File: config.mk
export PLATFORM = ihp-sg13g2
export DESIGN_NAME = fastbconv_q_to_bba_seq
export DESIGN_NICKNAME = d
export VERILOG_FILES = /design/src/rtl/fastbconv_q_to_bba_seq.sv
export SDC_FILE = /design/constraint.sdc
export NUM_CORES = 1
export LEC_CHECK = 0
export BUFFER_PORTS_ARGS = -buffer_cell sg13g2_buf_2
export CAP_MARGIN = 20
export CELL_PAD_IN_SITES_DETAIL_PLACEMENT = 1
export CELL_PAD_IN_SITES_GLOBAL_PLACEMENT = 2
export CORE_MARGIN = 22
export CORE_UTILIZATION = 40
export DETAILED_ROUTE_END_ITERATION = 10
export PLACE_DENSITY = 0.8
export SYNTH_ARGS = -nofsm -noshare
export SYNTH_HDL_FRONTEND = slang
export SYNTH_SLANG_ARGS = --single-unit
File: constraint.sdc
create_clock -name clk -period 12.28 [get_ports clk]
set_clock_uncertainty 0.15 [all_clocks]
set_input_delay 1.842 -clock clk [delete_from_list [all_inputs] [get_ports clk]]
set_output_delay 1.842 -clock clk [all_outputs]
set_load 0.03 [all_outputs]
File: src/rtl/fastbconv_q_to_bba_seq.sv
// Sequential fast base conversion q -> B u Ba: one q-prime per cycle, all slots in parallel.
// Optional macro FASTBCONV_QBBA_PIPE_EN registers y between the q-side and BBa-side multipliers.
module fastbconv_q_to_bba_seq #(
  parameter int unsigned N_SLOTS        = 2,
  parameter int unsigned RNS_PRIME_BITS = 8,
  parameter int unsigned IN_BASIS_LEN   = 3,
  parameter int unsigned OUT_BASIS_LEN  = 3,
  parameter int unsigned IN_BASIS     [IN_BASIS_LEN]  = '{13, 17, 19},
  parameter int unsigned OUT_BASIS    [OUT_BASIS_LEN] = '{23, 29, 31},
  parameter int unsigned QHATINV_LUT  [IN_BASIS_LEN]  = '{6, 2, 8},
  parameter int unsigned QHAT_MOD_OUT [IN_BASIS_LEN][OUT_BASIS_LEN] =
    '{'{1, 4, 13}, '{17, 15, 30}, '{14, 18, 4}}
) (
  input  logic clk,
  input  logic reset,
  input  logic in_valid,
  output logic in_ready,
  input  logic [N_SLOTS-1:0][IN_BASIS_LEN-1:0][RNS_PRIME_BITS-1:0]  input_RNSpoly,
  output logic out_valid,
  output logic [N_SLOTS-1:0][OUT_BASIS_LEN-1:0][RNS_PRIME_BITS-1:0] output_RNSpoly
);

  localparam int W     = int'(RNS_PRIME_BITS);
  localparam int W2    = 2 * W;
  localparam int IDX_W = $clog2(IN_BASIS_LEN + 1);
  localparam logic [IDX_W-1:0] LAST_IDX = IDX_W'(IN_BASIS_LEN - 1);
  localparam logic [IDX_W-1:0] LEN_IDX  = IDX_W'(IN_BASIS_LEN);

  typedef enum logic [1:0] {IDLE, ACCUM, DONE} state_t;

  state_t state, next_state;

  logic [IDX_W-1:0] idx;
  logic [N_SLOTS-1:0][IN_BASIS_LEN-1:0][W-1:0]  x_reg;
  logic [N_SLOTS-1:0][OUT_BASIS_LEN-1:0][W-1:0] acc;
  logic [N_SLOTS-1:0][OUT_BASIS_LEN-1:0][W-1:0] acc_next;
  logic [N_SLOTS-1:0][W-1:0] x_sel;
  logic [N_SLOTS-1:0][W-1:0] y_now;
  logic [N_SLOTS-1:0][W-1:0] term_y;
  logic [W-1:0]     q_sel;
  logic [W-1:0]     qinv_sel;
  logic [IDX_W-1:0] term_idx;
  logic             issue;
  logic             term_vld;
  logic             last_term;

  if (IN_BASIS_LEN == 0) begin : g_bad_len
    $fatal(1, "fastbconv_q_to_bba_seq: IN_BASIS_LEN must be at least 1");
  end

  always_ff @(posedge clk or negedge reset) begin
    if (!reset) begin
      state <= IDLE;
    end else begin
      state <= next_state;
    end
  end

  always_comb begin
    next_state = state;
    case (state)
      IDLE:    if (in_valid) next_state = ACCUM;
      ACCUM:   if (last_term) next_state = DONE;
      DONE:    next_state = IDLE;
      default: next_state = IDLE;
    endcase
  end

  always_comb begin
    in_ready  = (state == IDLE);
    out_valid = (state == DONE);
  end

  // q-side constants and residues are picked by idx; an out-of-range idx selects a harmless modulus of 1
  always_comb begin
    q_sel    = W'(1);
    qinv_sel = '0;
    x_sel    = '0;
    for (int i = 0; i < int'(IN_BASIS_LEN); i++) begin
      if (idx == IDX_W'(i)) begin
        q_sel    = W'(IN_BASIS[i]);
        qinv_sel = W'(QHATINV_LUT[i]);
        for (int k = 0; k < int'(N_SLOTS); k++) begin
          x_sel[k] = x_reg[k][i];
        end
      end
    end
  end

  assign issue = (state == ACCUM) && (idx < LEN_IDX);

  for (genvar k = 0; k < int'(N_SLOTS); k++) begin : g_qside
    logic [W2-1:0] y_prod;
    assign y_prod   = W2'(x_sel[k]) * W2'(qinv_sel);
    assign y_now[k] = W'(y_prod % W2'(q_sel));
  end

`ifdef FASTBCONV_QBBA_PIPE_EN
  logic [N_SLOTS-1:0][W-1:0] y_q;
  logic [IDX_W-1:0]          idx_q;
  logic                      vld_q;

  // The BBa side works one cycle behind the q side, carrying its own index and valid flag
  always_ff @(posedge clk or negedge reset) begin
    if (!reset) begin
      y_q   <= '0;
      idx_q <= '0;
      vld_q <= 1'b0;
    end else begin
      y_q   <= y_now;
      idx_q <= idx;
      vld_q <= issue;
    end
  end

  assign term_y   = y_q;
  assign term_idx = idx_q;
  assign term_vld = vld_q;
`else
  assign term_y   = y_now;
  assign term_idx = idx;
  assign term_vld = issue;
`endif

  assign last_term = term_vld && (term_idx == LAST_IDX);

  for (genvar j = 0; j < int'(OUT_BASIS_LEN); j++) begin : g_bba
    localparam logic [W-1:0] M_W = W'(OUT_BASIS[j]);

    if (64'(OUT_BASIS[j]) >= (64'd1 << RNS_PRIME_BITS)) begin : g_bad_prime
      $fatal(1, "fastbconv_q_to_bba_seq: OUT_BASIS prime does not fit in RNS_PRIME_BITS");
    end

    logic [W-1:0] qhat_sel;

    always_comb begin
      qhat_sel = '0;
      for (int i = 0; i < int'(IN_BASIS_LEN); i++) begin
        if (term_idx == IDX_W'(i)) begin
          qhat_sel = W'(QHAT_MOD_OUT[i][j]);
        end
      end
    end

    for (genvar k = 0; k < int'(N_SLOTS); k++) begin : g_slot
      logic [W2-1:0] p_prod;
      logic [W-1:0]  p;
      logic [W:0]    sum;

      assign p_prod = W2'(term_y[k]) * W2'(qhat_sel);
      assign p      = W'(p_prod % W2'(M_W));
      assign sum    = {1'b0, acc[k][j]} + {1'b0, p};
      assign acc_next[k][j] = (sum >= {1'b0, M_W}) ? W'(sum - {1'b0, M_W}) : sum[W-1:0];
    end
  end

  // The result register is loaded with the final sum as DONE is entered, so it is valid with out_valid
  always_ff @(posedge clk or negedge reset) begin
    if (!reset) begin
      idx            <= '0;
      x_reg          <= '0;
      acc            <= '0;
      output_RNSpoly <= '0;
    end else begin
      case (state)
        IDLE: begin
          if (in_valid) begin
            x_reg <= input_RNSpoly;
            acc   <= '0;
            idx   <= '0;
          end
        end
        ACCUM: begin
          if (idx < LEN_IDX) idx <= idx + IDX_W'(1);
          if (term_vld) acc <= acc_next;
          if (last_term) output_RNSpoly <= acc_next;
        end
        default: ;
      endcase
    end
  end

endmodule

After elaboration in Yosys (flattened, before gate mapping)
Index checks and enable logic that the tools add are counted.
- add/subtract/negate cells: 13
- $mul: 8
- div/mod/pow operators: 8
- $lt $le $gt $ge: 7
- eq/ne operators: 8
- shift operators: 0
- muxes and demuxes: 33
- bitwise logic cells: 0
- reductions and logical operators: 10
- operators by type and width (operator ; count):
    $mul 8x8->16 ; 8
    $mux 8 ; 14
    $mod 16x5->16 const B ; 6
    $mux 48 ; 2
    $pmux 48 s2 ; 1
    $add 8x8->9 ; 6
    $ge 9x5->1 const B ; 6
    $mux 16 ; 3
    $sub 8x5->8 const B ; 6
    $mod 16x8->16 ; 2
    $mux 5 ; 2
    $mux 2 ; 4
    $mux 4 ; 2
    $pmux 2 s2 ; 2
    $mux 3 ; 2
    $ne 2x2->1 const B ; 3
    $reduce_and 2->1 ; 3
    $reduce_and 3->1 ; 2
    $eq 2x1->1 const B ; 2
    $eq 2x2->1 const B ; 2
    $logic_not 2->1 ; 2
    $add 2x1->2 const B ; 1
    $logic_and 1x1->1 ; 2
    $lt 2x2->1 const B ; 1
    3 further kinds ; 3
- register bits: 148
- latch bits: 0
- RAM bits: 0
- bits in read-only memories: 0
- input port bits: 51
- output and inout port bits: 50
- word-level logic and storage cells: 107
- memories kept: 0

Logic depth before layout (Yosys ltp)
Gate-level depths: netlist of the first run.
- depth in word-level cells: 13
- gate-level depth with buffers: 92
- depth with buffers taken out: 57

Least setup slack after synthesis of the first run
OpenSTA, ideal clock, no wires.
- path type: register to register
- start point: register idx[0]
- end point: register acc[33] (netlist name)
- arrival time: 9.255 ns
- setup slack: 2.750 ns
- stages on the path, launching flop included: 83
- clock period less this slack: 9.530 ns
- cell sequence: dfrbpq_1 > buf_8 > or2_1 > buf_4 > nor3_2 > a21oi_2 > buf_8 > o21ai_1 > buf_2 > a21o_1 > nand4_1 > buf_4 > nor3_2 > a21o_2 > buf_8 > a221oi_1 > buf_4 > a21o_1 > (+47 left out) > or4_1 > buf_8 > nand3_1 > nor2b_1 > buf_4 > xor2_1 > a21o_1 > or2_1 > buf_4 > or3_1 > mux2_2 > a21oi_2 > a21o_1 > mux2_1 > o21ai_1 > xnor2_1 > or2_1 > nand3_1
- word-level cells in the longest chain between the ends: 13
- elaborated cells on any way between the ends: 29
- those cells by class: add/sub (2); mul (2); div (2); order compare (2); eq/ne (3); mux (15); reduce/logical (3)
- ends and longest elaborated chain (what ; RTL line ; source):
    from (decl) ; 33 ; logic [IDX_W-1:0] idx;
    from (signal assigned) ; 174 ; if (idx < LEN_IDX) idx <= idx + IDX_W'(1);
    $logic_not 2->1 ; 80, 139 ;
    $mux 16 / $mux 3 (equally long branches) ; 80 ; if (idx == IDX_W'(i)) begin
    $mux 16 / $mux 8 (equally long branches) (2 in a row) ; 80 ;
    $mul 8x8->16 ; 94 ; assign y_prod = W2'(x_sel[k]) * W2'(qinv_sel);
    $mod 16x8->16 ; 95 ; assign y_now[k] = W'(y_prod % W2'(q_sel));
    $mul 8x8->16 ; 150 ; assign p_prod = W2'(term_y[k]) * W2'(qhat_sel);
    $mod 16x5->16 ; 151 ; assign p = W'(p_prod % W2'(M_W));
    $add 8x8->9 ; 152 ; assign sum = {1'b0, acc[k][j]} + {1'b0, p};
    $sub 8x5->8 / $ge 9x5->1 (equally long branches) ; 153 ; assign acc_next[k][j] = (sum >= {1'b0, M_W}) ? W'(sum - {1'b0, M_W}) : sum[W-1:0];
    $mux 8 ; 153 ;
    $mux 48 ; 175 ; if (term_vld) acc <= acc_next;
    $pmux 48 s2 ; 165 ; case (state)
    to (signal assigned) ; 175 ;
    to (decl) ; 35 ; logic [N_SLOTS-1:0][OUT_BASIS_LEN-1:0][W-1:0] acc;
Several ways; a longest one is shown, not always the timed one. The select of a mux whose other input is x is not followed.
A chain may end at the register's enable or synchronous reset.

Worst setup path after layout of the first run
- start point: register idx[0]
- end point: register output_RNSpoly[35] (netlist name)
- word-level cells in the longest chain between the ends: 11
- elaborated cells on any way between the ends: 27
- those cells by class: add/sub (2); mul (2); div (2); order compare (2); eq/ne (2); mux (13); reduce/logical (4)
- ends and longest elaborated chain (what ; RTL line ; source):
    $logic_not 2->1 ; 80, 139 ;
    $mux 16 / $mux 3 (equally long branches) ; 80 ;
    $mux 16 / $mux 8 (equally long branches) (2 in a row) ; 80 ;
    $mul 8x8->16 ; 94 ;
    $mod 16x8->16 ; 95 ;
    $mul 8x8->16 ; 150 ;
    $mod 16x5->16 ; 151 ;
    $add 8x8->9 ; 152 ;
    $sub 8x5->8 / $ge 9x5->1 (equally long branches) ; 153 ;
    $mux 8 ; 153 ;
    to (signal assigned) ; 176 ; if (last_term) output_RNSpoly <= acc_next;
    to (decl) ; 20 ; output logic [N_SLOTS-1:0][OUT_BASIS_LEN-1:0][RNS_PRIME_BITS-1:0] output_RNSpoly
Several ways; a longest one is shown, not always the timed one.

==> impl_metrics.tcl, run 1 <==
set metrics [dict create \
    cts_tree "done" \
    hp-start "output_RNSpoly[34]" \
    drv_slew 0 \
    min_path_cells 2 \
    cts-root-buf "buf_16" \
    detail_route.wl_per_cell_um 33.1 \
    max_freq_mhz 86.0 \
    synth_top_cells_by_count "o21ai_1, nand2_1, nor2_1, buf_1, a21oi_1" \
    globalplace.congestion 0.522 \
    fillCellCount 8141 \
    synth_top_cells_by_area "dfrbpq_1, o21ai_1, nand2_1, mux2_1, nor2_1" \
    tns_ns 0 \
    run_status "finished with violations" \
    hold_buffers 0 \
    syn_inst 3674 \
    r2r_start "idx[0]" \
    worst_slew_pin_slew_ns 0.642 \
    grt_pass1_vias 26700 \
    hold-path-endpoint "output_RNSpoly[34]" \
    ys_seq_area_share_pct 16.8 \
    synth-main-ff-cell "dfrbpq_1" \
    drt_iter0_markers 1890 \
    cpMaxStageDelayCell "a221oi_1" \
    layout.nets 3768 \
    initial_core_util_pct 40.5 \
    track_usage_pct 11.1 \
    portBuffers 100 \
    drt_pass1_iterations 5 \
    top_layer "Metal5" \
    antenna_left 0 \
    worst_hold_slack_ns 0.136 \
    wl_metal4_um 6960 \
    crit_path_frequent_cell "o21ai_1" \
    clk_pin_slew_ns 0.02 \
    post-route-period-util_pct 94.6 \
    synth_cell_types 44 \
    fin_area_um2 44400 \
    nWellTaps 0 \
    startpoint_type "flop" \
    crit_required_ns 12.29 \
    cp.arrival_ns 11.63 \
    clock_sinks 148 \
    fp-row-count 86 \
    critical_path_class "flop to flop" \
    drt-metal2-wl_um 61500 \
    die_w_um 373 \
    htree_levels 5 \
    r2r_slack_ns 0.66 \
    drc_errors 0 \
    setup-violations-final 0 \
    reg2reg_depth 70 \
    r2r-end "output_RNSpoly[35]" \
    vias_per_cell 7.27 \
    synth_area_um2 43200 \
    drt_wl_total_um 123000 \
    core-area_um2 107000 \
    antenna_found_initial 0 \
    avgSynthCellArea_um2 11.8 \
    grt_max_degree 17 \
    drv_cap 0 \
    maxSlewHeadroom_pct 74.4 \
    diodes 0 \
    min_period_ns 11.62 \
    clkLatencyLatePin_ns 0.30 \
    via_count 27100 \
    tritoncts.num_buffers 49 \
    hold_path.class "flop to flop" \
    critPathLaunch "idx[0]" \
    yosys.area.top_type_share_pct 16.8 \
    synth_most_common_cell "o21ai_1" \
    synth.yosys.warnings 1 \
    die_h_um 373 \
    area_growth_syn_to_layout_pct 2.72 \
    critical_path.max_stage_delay_ns 0.32 \
    drive_above_1_share_pct 8.53 \
    ys_ff_latch 148 \
    grt-ovfl-total 0 \
    regArea_um2 7250 \
    violations "max-fanout violations" \
    dieArea_um2 139000 \
    end_kind "flop" \
    post_dp_cell_area_um2 40800 \
    wl_metal3_um 54700 \
    final_util_pct 41.6 \
    synth_nets 3725 \
    worstPathMaxFanout 8 \
    multi_input_area_um2 30100 \
    place_hpwl_um 97400 \
    cts.path.max_buffers 3 \
    synth_top_area_cell "dfrbpq_1" \
    hold_viol 0 \
    pin_count 101 \
    fanout_violations 1 \
    grt_first_pass_wirelength_um 187000 \
]
-- worst max-delay path by stage --
| stage | endpoint | slack, ns | cells past startpoint |
|---|---|---|---|
| 3_5_place_dp | output_RNSpoly[35] | -0.40 | 61 |
| 2_1_floorplan | acc[33] | 2.75 | 82 |
| 4_1_cts | output_RNSpoly[35] | 0.01 | 64 |
| 5_1_grt | output_RNSpoly[9] | -0.19 | 70 |
| 6_report | output_RNSpoly[35] | 0.66 | 70 |
| 3_3_place_gp | acc[35] | -0.09 | 61 |
-- placed cells by master, fill, tap and decap left out, drive strengths merged --
cell type / instances
a22oi: 85
a221oi: 129
nand2: 381
a21o: 149
nand3b: 26
xnor2: 150
nand2b: 72
nand3: 158
o21ai: 389
nor3: 130
nor2b: 42
mux4: 1
and4: 17
and3: 49
and2: 89
a21oi: 267
xor2: 49
or4: 21
or3: 50
mux2: 135
dfrbpq: 148
nor2: 328
buf: 579
inv: 114
nor4: 52
or2: 58
nand4: 59
-- routing by layer --
| layer | track usage [%] | up-vias |
|---|---|---|
| Metal1 | - | 12900 |
| Metal5 | 0 | - |
| Metal3 | 17.6 | 1028 |
| Metal2 | 27.3 | 13100 |
| Metal4 | 0.483 | 12 |
-- metrics by stage --
stage	std cells	setup slack, ns
after detailed placement	3522	-0.400
after global routing	3727	-0.186
after CTS	3589	0.0147
final	3727	0.658
after floorplan	3674	2.75
after global placement	3522	-0.0894
-- layout make-up --
cell class / instances / area share (%)
Timing Repair Buffer: 530 / 9.42
Clock inverter: 12 / 0.147
Inverter: 102 / 1.27
Clock buffer: 49 / 5.01
Sequential cell: 148 / 16.3
Multi-Input combinational cell: 2886 / 67.8
-- critical path: cells and delay by family, from the launching register on --
family,cells,cell delay [ns]
AOI/OAI and AO/OA,26,4.02
and+or+nand+nor,21,3.32
muxes,6,1.23
buffers and inverters,14,2.15
xor gates and xnor gates,3,0.35
DFF,1,0.24
-- cells by family after synthesis --
group                     synth area share (%)
and+or+nand+nor                           32.0
muxes                                     5.77
AOI/OAI and AO/OA                         25.0
DFF                                       16.8
xor gates and xnor gates                  6.68
buffers and inverters                     13.8
-- what timing repair did --
item,in CTS,in global routing
gates resized for setup,1,25
setup endpoints to repair,18,86
pin swaps,3,68
setup buffers,6,138
Power of run 1 is not shown: default switching activity piles up to over one toggle a cycle in this logic, so the estimate is an artifact.
==> run 2, diff against run 1 <==
Settings changed: CTS_CLUSTER_DIAMETER set to 120, GPL_TIMING_DRIVEN set to 0, SLEW_MARGIN set to 25.
==> impl_metrics.tcl, run 2 (same netlist as run 1, synthesis figures left out) <==
set metrics [dict create \
    run_status "finished with violations" \
    violations "max-fanout violations" \
    max_freq_mhz 84.8 \
    area_growth_syn_to_layout_pct 14.3 \
    htree_levels 5 \
    cpMaxStageDelayCell "nand4_1" \
    nWellTaps 0 \
    cts_tree "done" \
    antenna_found_initial 0 \
    cts-root-buf "buf_16" \
    drv_cap 0 \
    post-place-ws_ns -0.950 \
    clock_sinks 148 \
    cp.arrival_ns 11.80 \
    end_kind "flop" \
    worst_slew_pin_slew_ns 0.530 \
    fp-row-count 86 \
    drt_pass1_iterations 5 \
    layout_common_cells "buf_1, o21ai_1, nand2_1, nor2_1, buf_2" \
    maxSlewHeadroom_pct 78.9 \
    track_usage_pct 13.1 \
    crit_path_frequent_cell "buf_4" \
    tritoncts.num_buffers 49 \
    min_period_ns 11.79 \
    detail_route.wl_per_cell_um 34.4 \
    diodes 0 \
    core-area_um2 107000 \
    clkLatencyLatePin_ns 0.31 \
    drt_wl_total_um 144000 \
    fanout_violations 1 \
    pin_count 101 \
    drt_iter0_markers 1692 \
    layout.nets 4221 \
    die_w_um 373 \
    drive_above_1_share_pct 15.1 \
    grt_max_degree 17 \
    setup-violations-final 0 \
    critical_path.max_stage_delay_ns 0.22 \
    critical_path_class "flop to flop" \
    drt-metal2-wl_um 70100 \
    cp_top_family "buffers and inverters" \
    place_hpwl_um 116000 \
    grt_first_pass_wirelength_um 213000 \
    via_count 28800 \
    antenna_left 0 \
    portBuffers 99 \
    initial_core_util_pct 40.5 \
    clk_pin_slew_ns 0.03 \
    layout_commonest_cell "buf_1" \
    finalWorstSetupSlack_ns 0.494 \
    worstPathMaxFanout 8 \
    final_util_pct 46.3 \
    dieArea_um2 139000 \
    post-route-period-util_pct 96.0 \
    drc_errors 0 \
    crit_required_ns 12.30 \
    drv_slew 0 \
    startpoint_type "flop" \
    cts.path.max_buffers 3 \
    grt-ovfl-total 0 \
    critPathBufInv 40 \
    vias_per_cell 6.88 \
    wl_metal4_um 6050 \
    wl_metal3_um 67300 \
    hold_path.class "flop to flop" \
    grt_pass1_vias 29100 \
    die_h_um 373 \
    hold_viol 0 \
    globalplace.congestion 0.509 \
]
==> run 2: changes by cell type in the layout (fill, tap and decap cells not counted), sizes merged <==
cell | before | now
buf | 579 | 1032
==> run 2: per-stage QoR <==
step           hold WS (ns)  instance area (um2)  TNS [ns]  instances
2_1_floorplan         0.113                43200         0       3674
5_1_grt               0.151                49400     -1.92       4180
3_3_place_gp          0.125                44100         0       3773
4_1_cts               0.135                48200         0       4070
3_5_place_dp          0.128                45700    -23.71       3986
6_report              0.133                49400         0       4180
==> run 2: metal layers <==
layer / vias to the layer above / GRT usage (%) / part of all wire (%)
Metal5: - / 0.125 / 0.26
Metal4: 12 / 0.263 / 4.2
Metal3: 975 / 22.1 / 47
Metal2: 13900 / 30.5 / 49
Metal1: 13900 / - / -
==> run 2: final cells by class <==
type / instances / area, um2
plain buffers: 532 / 5370
clock buffers: 49 / 2220
clock inverters: 12 / 65.3
fillers: 8124 / 57300
inverters: 102 / 566
multi-input cells: 2886 / 30200
flip-flops and latches: 148 / 7250
repair buffers: 451 / 3680
==> run 2: what timing repair did <==
item                       in CTS  in global routing
setup endpoints to repair      53                 86
setup buffers                  23                116
pin swaps                      20                102
resized for setup              20                 98
hold endpoints to repair        0                  0
hold buffers                    0                  0
==> run 2: final timing paths <==
| check | startpoint | to | slack, ns | depth (start not counted) |
|---|---|---|---|---|
| worst max register to register | idx[1] | acc[35] | 0.49 | 97 |
| min in group asynchronous | reset | x_reg[9] | 1.93 | 2 |
| max in group asynchronous | reset | acc[19] | 9.11 | 6 |
| worst min register to register | output_RNSpoly[3] | output_RNSpoly[3] | 0.13 | 2 |
| worst min-delay path | output_RNSpoly[3] | output_RNSpoly[3] | 0.13 | 2 |
| worst max-delay path | idx[1] | acc[35] | 0.49 | 97 |
==> run 2: worst reg2reg max path, delay by kind of cell (launching register included) <==
family	cells	stage delay, ns
AOI/OAI and AO/OA	32	3.96
xor gates and xnor gates	2	0.18
buffers and inverters	40	4.14
DFF	1	0.19
muxes	2	0.35
and+or+nand+nor	21	2.65
Power of run 2 is left out for the same reason.
==> run 3, diff against run 2 <==
Settings changed: GPL_ROUTABILITY_DRIVEN set to 0, MAX_ROUTING_LAYER set to Metal4.
==> impl_metrics.tcl, run 3 (same netlist as run 1, synthesis figures left out) <==
set metrics [dict create \
    tritoncts.num_buffers 49 \
    cp.arrival_ns 11.78 \
    drt_pass1_iterations 5 \
    drt_iter0_markers 1713 \
    reg2reg_depth 92 \
    antenna_found_initial 0 \
    cts_tree "done" \
    grt_pass1_vias 29300 \
    post-route-period-util_pct 95.8 \
    critical_path_class "flop to flop" \
    max_freq_mhz 85.0 \
    min_path_cells 2 \
    layout_commonest_cell "buf_1" \
    dp.cells 3986 \
    dieArea_um2 139000 \
    regArea_um2 7250 \
    startpoint_type "flop" \
    pin_count 101 \
    grt_max_degree 17 \
    cts.path.max_buffers 3 \
    clkLatencyLatePin_ns 0.30 \
    nWellTaps 0 \
    drive_above_1_share_pct 15.2 \
    wl_metal4_um 6200 \
    drt_wl_total_um 144000 \
    worstPathMaxFanout 8 \
    worst_slew_pin_slew_ns 0.537 \
    min_period_ns 11.76 \
    violations "max-fanout violations" \
    track_usage_pct 18.0 \
    place_hpwl_um 116000 \
    layout.nets 4224 \
    crit_required_ns 12.30 \
    hold-path-endpoint "output_RNSpoly[5]" \
    initial_core_util_pct 40.5 \
    die_w_um 373 \
    post_dp_cell_area_um2 45700 \
    hp-start "output_RNSpoly[5]" \
    drt-metal2-wl_um 70200 \
    core-area_um2 107000 \
    stdcell_count 4183 \
    r2r-end "output_RNSpoly[35]" \
    r2r_start "idx[1]" \
    die_h_um 373 \
    multi_input_area_um2 30200 \
    via_count 28800 \
    fillCellCount 8128 \
    drv_slew 0 \
    hold_viol 0 \
    maxSlewHeadroom_pct 78.6 \
    tns_ns 0 \
    clock_sinks 148 \
    wl_metal3_um 67800 \
    area_growth_syn_to_layout_pct 14.4 \
    end_kind "flop" \
    hold_path.class "flop to flop" \
    r2r_slack_ns 0.52 \
    htree_levels 5 \
    drc_errors 0 \
    detail_route.wl_per_cell_um 34.5 \
    critical_path.max_stage_delay_ns 0.26 \
    vias_per_cell 6.89 \
    grt_first_pass_wirelength_um 214000 \
    cpMaxStageDelayCell "a221oi_1" \
    fp-row-count 86 \
    fanout_violations 1 \
    antenna_left 0 \
    portBuffers 99 \
    grt-ovfl-total 0 \
    setup-violations-final 0 \
    layout_common_cells "buf_1, o21ai_1, nand2_1, nor2_1, buf_2" \
    drv_cap 0 \
    cts-root-buf "buf_16" \
    diodes 0 \
    crit_path_frequent_cell "buf_4" \
    run_status "finished with violations" \
    clk_pin_slew_ns 0.03 \
    fin_area_um2 49400 \
]
## run 3: cell count changes in the layout (fill, tap and decap cells not counted), sizes merged
cell,previous run,this run
buf,1032,1035
## run 3: area by class of cell
type                            count  area share [%]
Sequential cell                   148            14.7
Inverter                          102            1.15
Clock buffer                       49            4.50
Multi-Input combinational cell   2886            61.2
Buffer                            532            10.9
Timing Repair Buffer              454            7.52
Clock inverter                     12           0.132
## run 3: metrics by stage
stage	hold slack, ns	util [%]	setup WS, ns
final	0.134	46.3	0.515
after detailed placement	0.128	42.8	-0.950
after CTS	0.135	45.1	0.00481
after global routing	0.151	46.3	-0.187
after global placement	0.125	41.3	1.02
after floorplan	0.113	-	2.75
## run 3: repair_timing
action,CTS,global route
setup buffers,23,119
hold buffers,0,0
pin swaps,20,100
resized for setup,20,98
endpoints found under the setup margin,53,87
## run 3: worst max-delay path, delay by kind of cell (launching register included)
kind	cells	cell delay [ns]
xor+xnor	5	0.56
compound gates	25	3.61
buf+inv	35	3.67
flops	1	0.18
mux	4	0.72
simple gates	23	2.74
## run 3: how the worst max path moves through the flow
stage                       from                  to  slack [ns]  cells past startpoint
after floorplan           idx[0]             acc[33]        2.75                     82
after global placement    idx[1]  output_RNSpoly[12]        1.02                     80
after detailed placement  idx[1]             acc[35]       -0.95                     93
after CTS                 idx[1]             acc[33]       0.005                     96
after global routing      idx[1]             acc[33]       -0.19                     97
final                     idx[1]  output_RNSpoly[35]        0.52                     92
## run 3: routing by layer
layer | track usage [%] | part of all wire [%]
Metal2 | 30.5 | 49
Metal5 | - | 0
Metal4 | 0.269 | 4.3
Metal3 | 22.2 | 47
Power of run 3 is left out for the same reason.
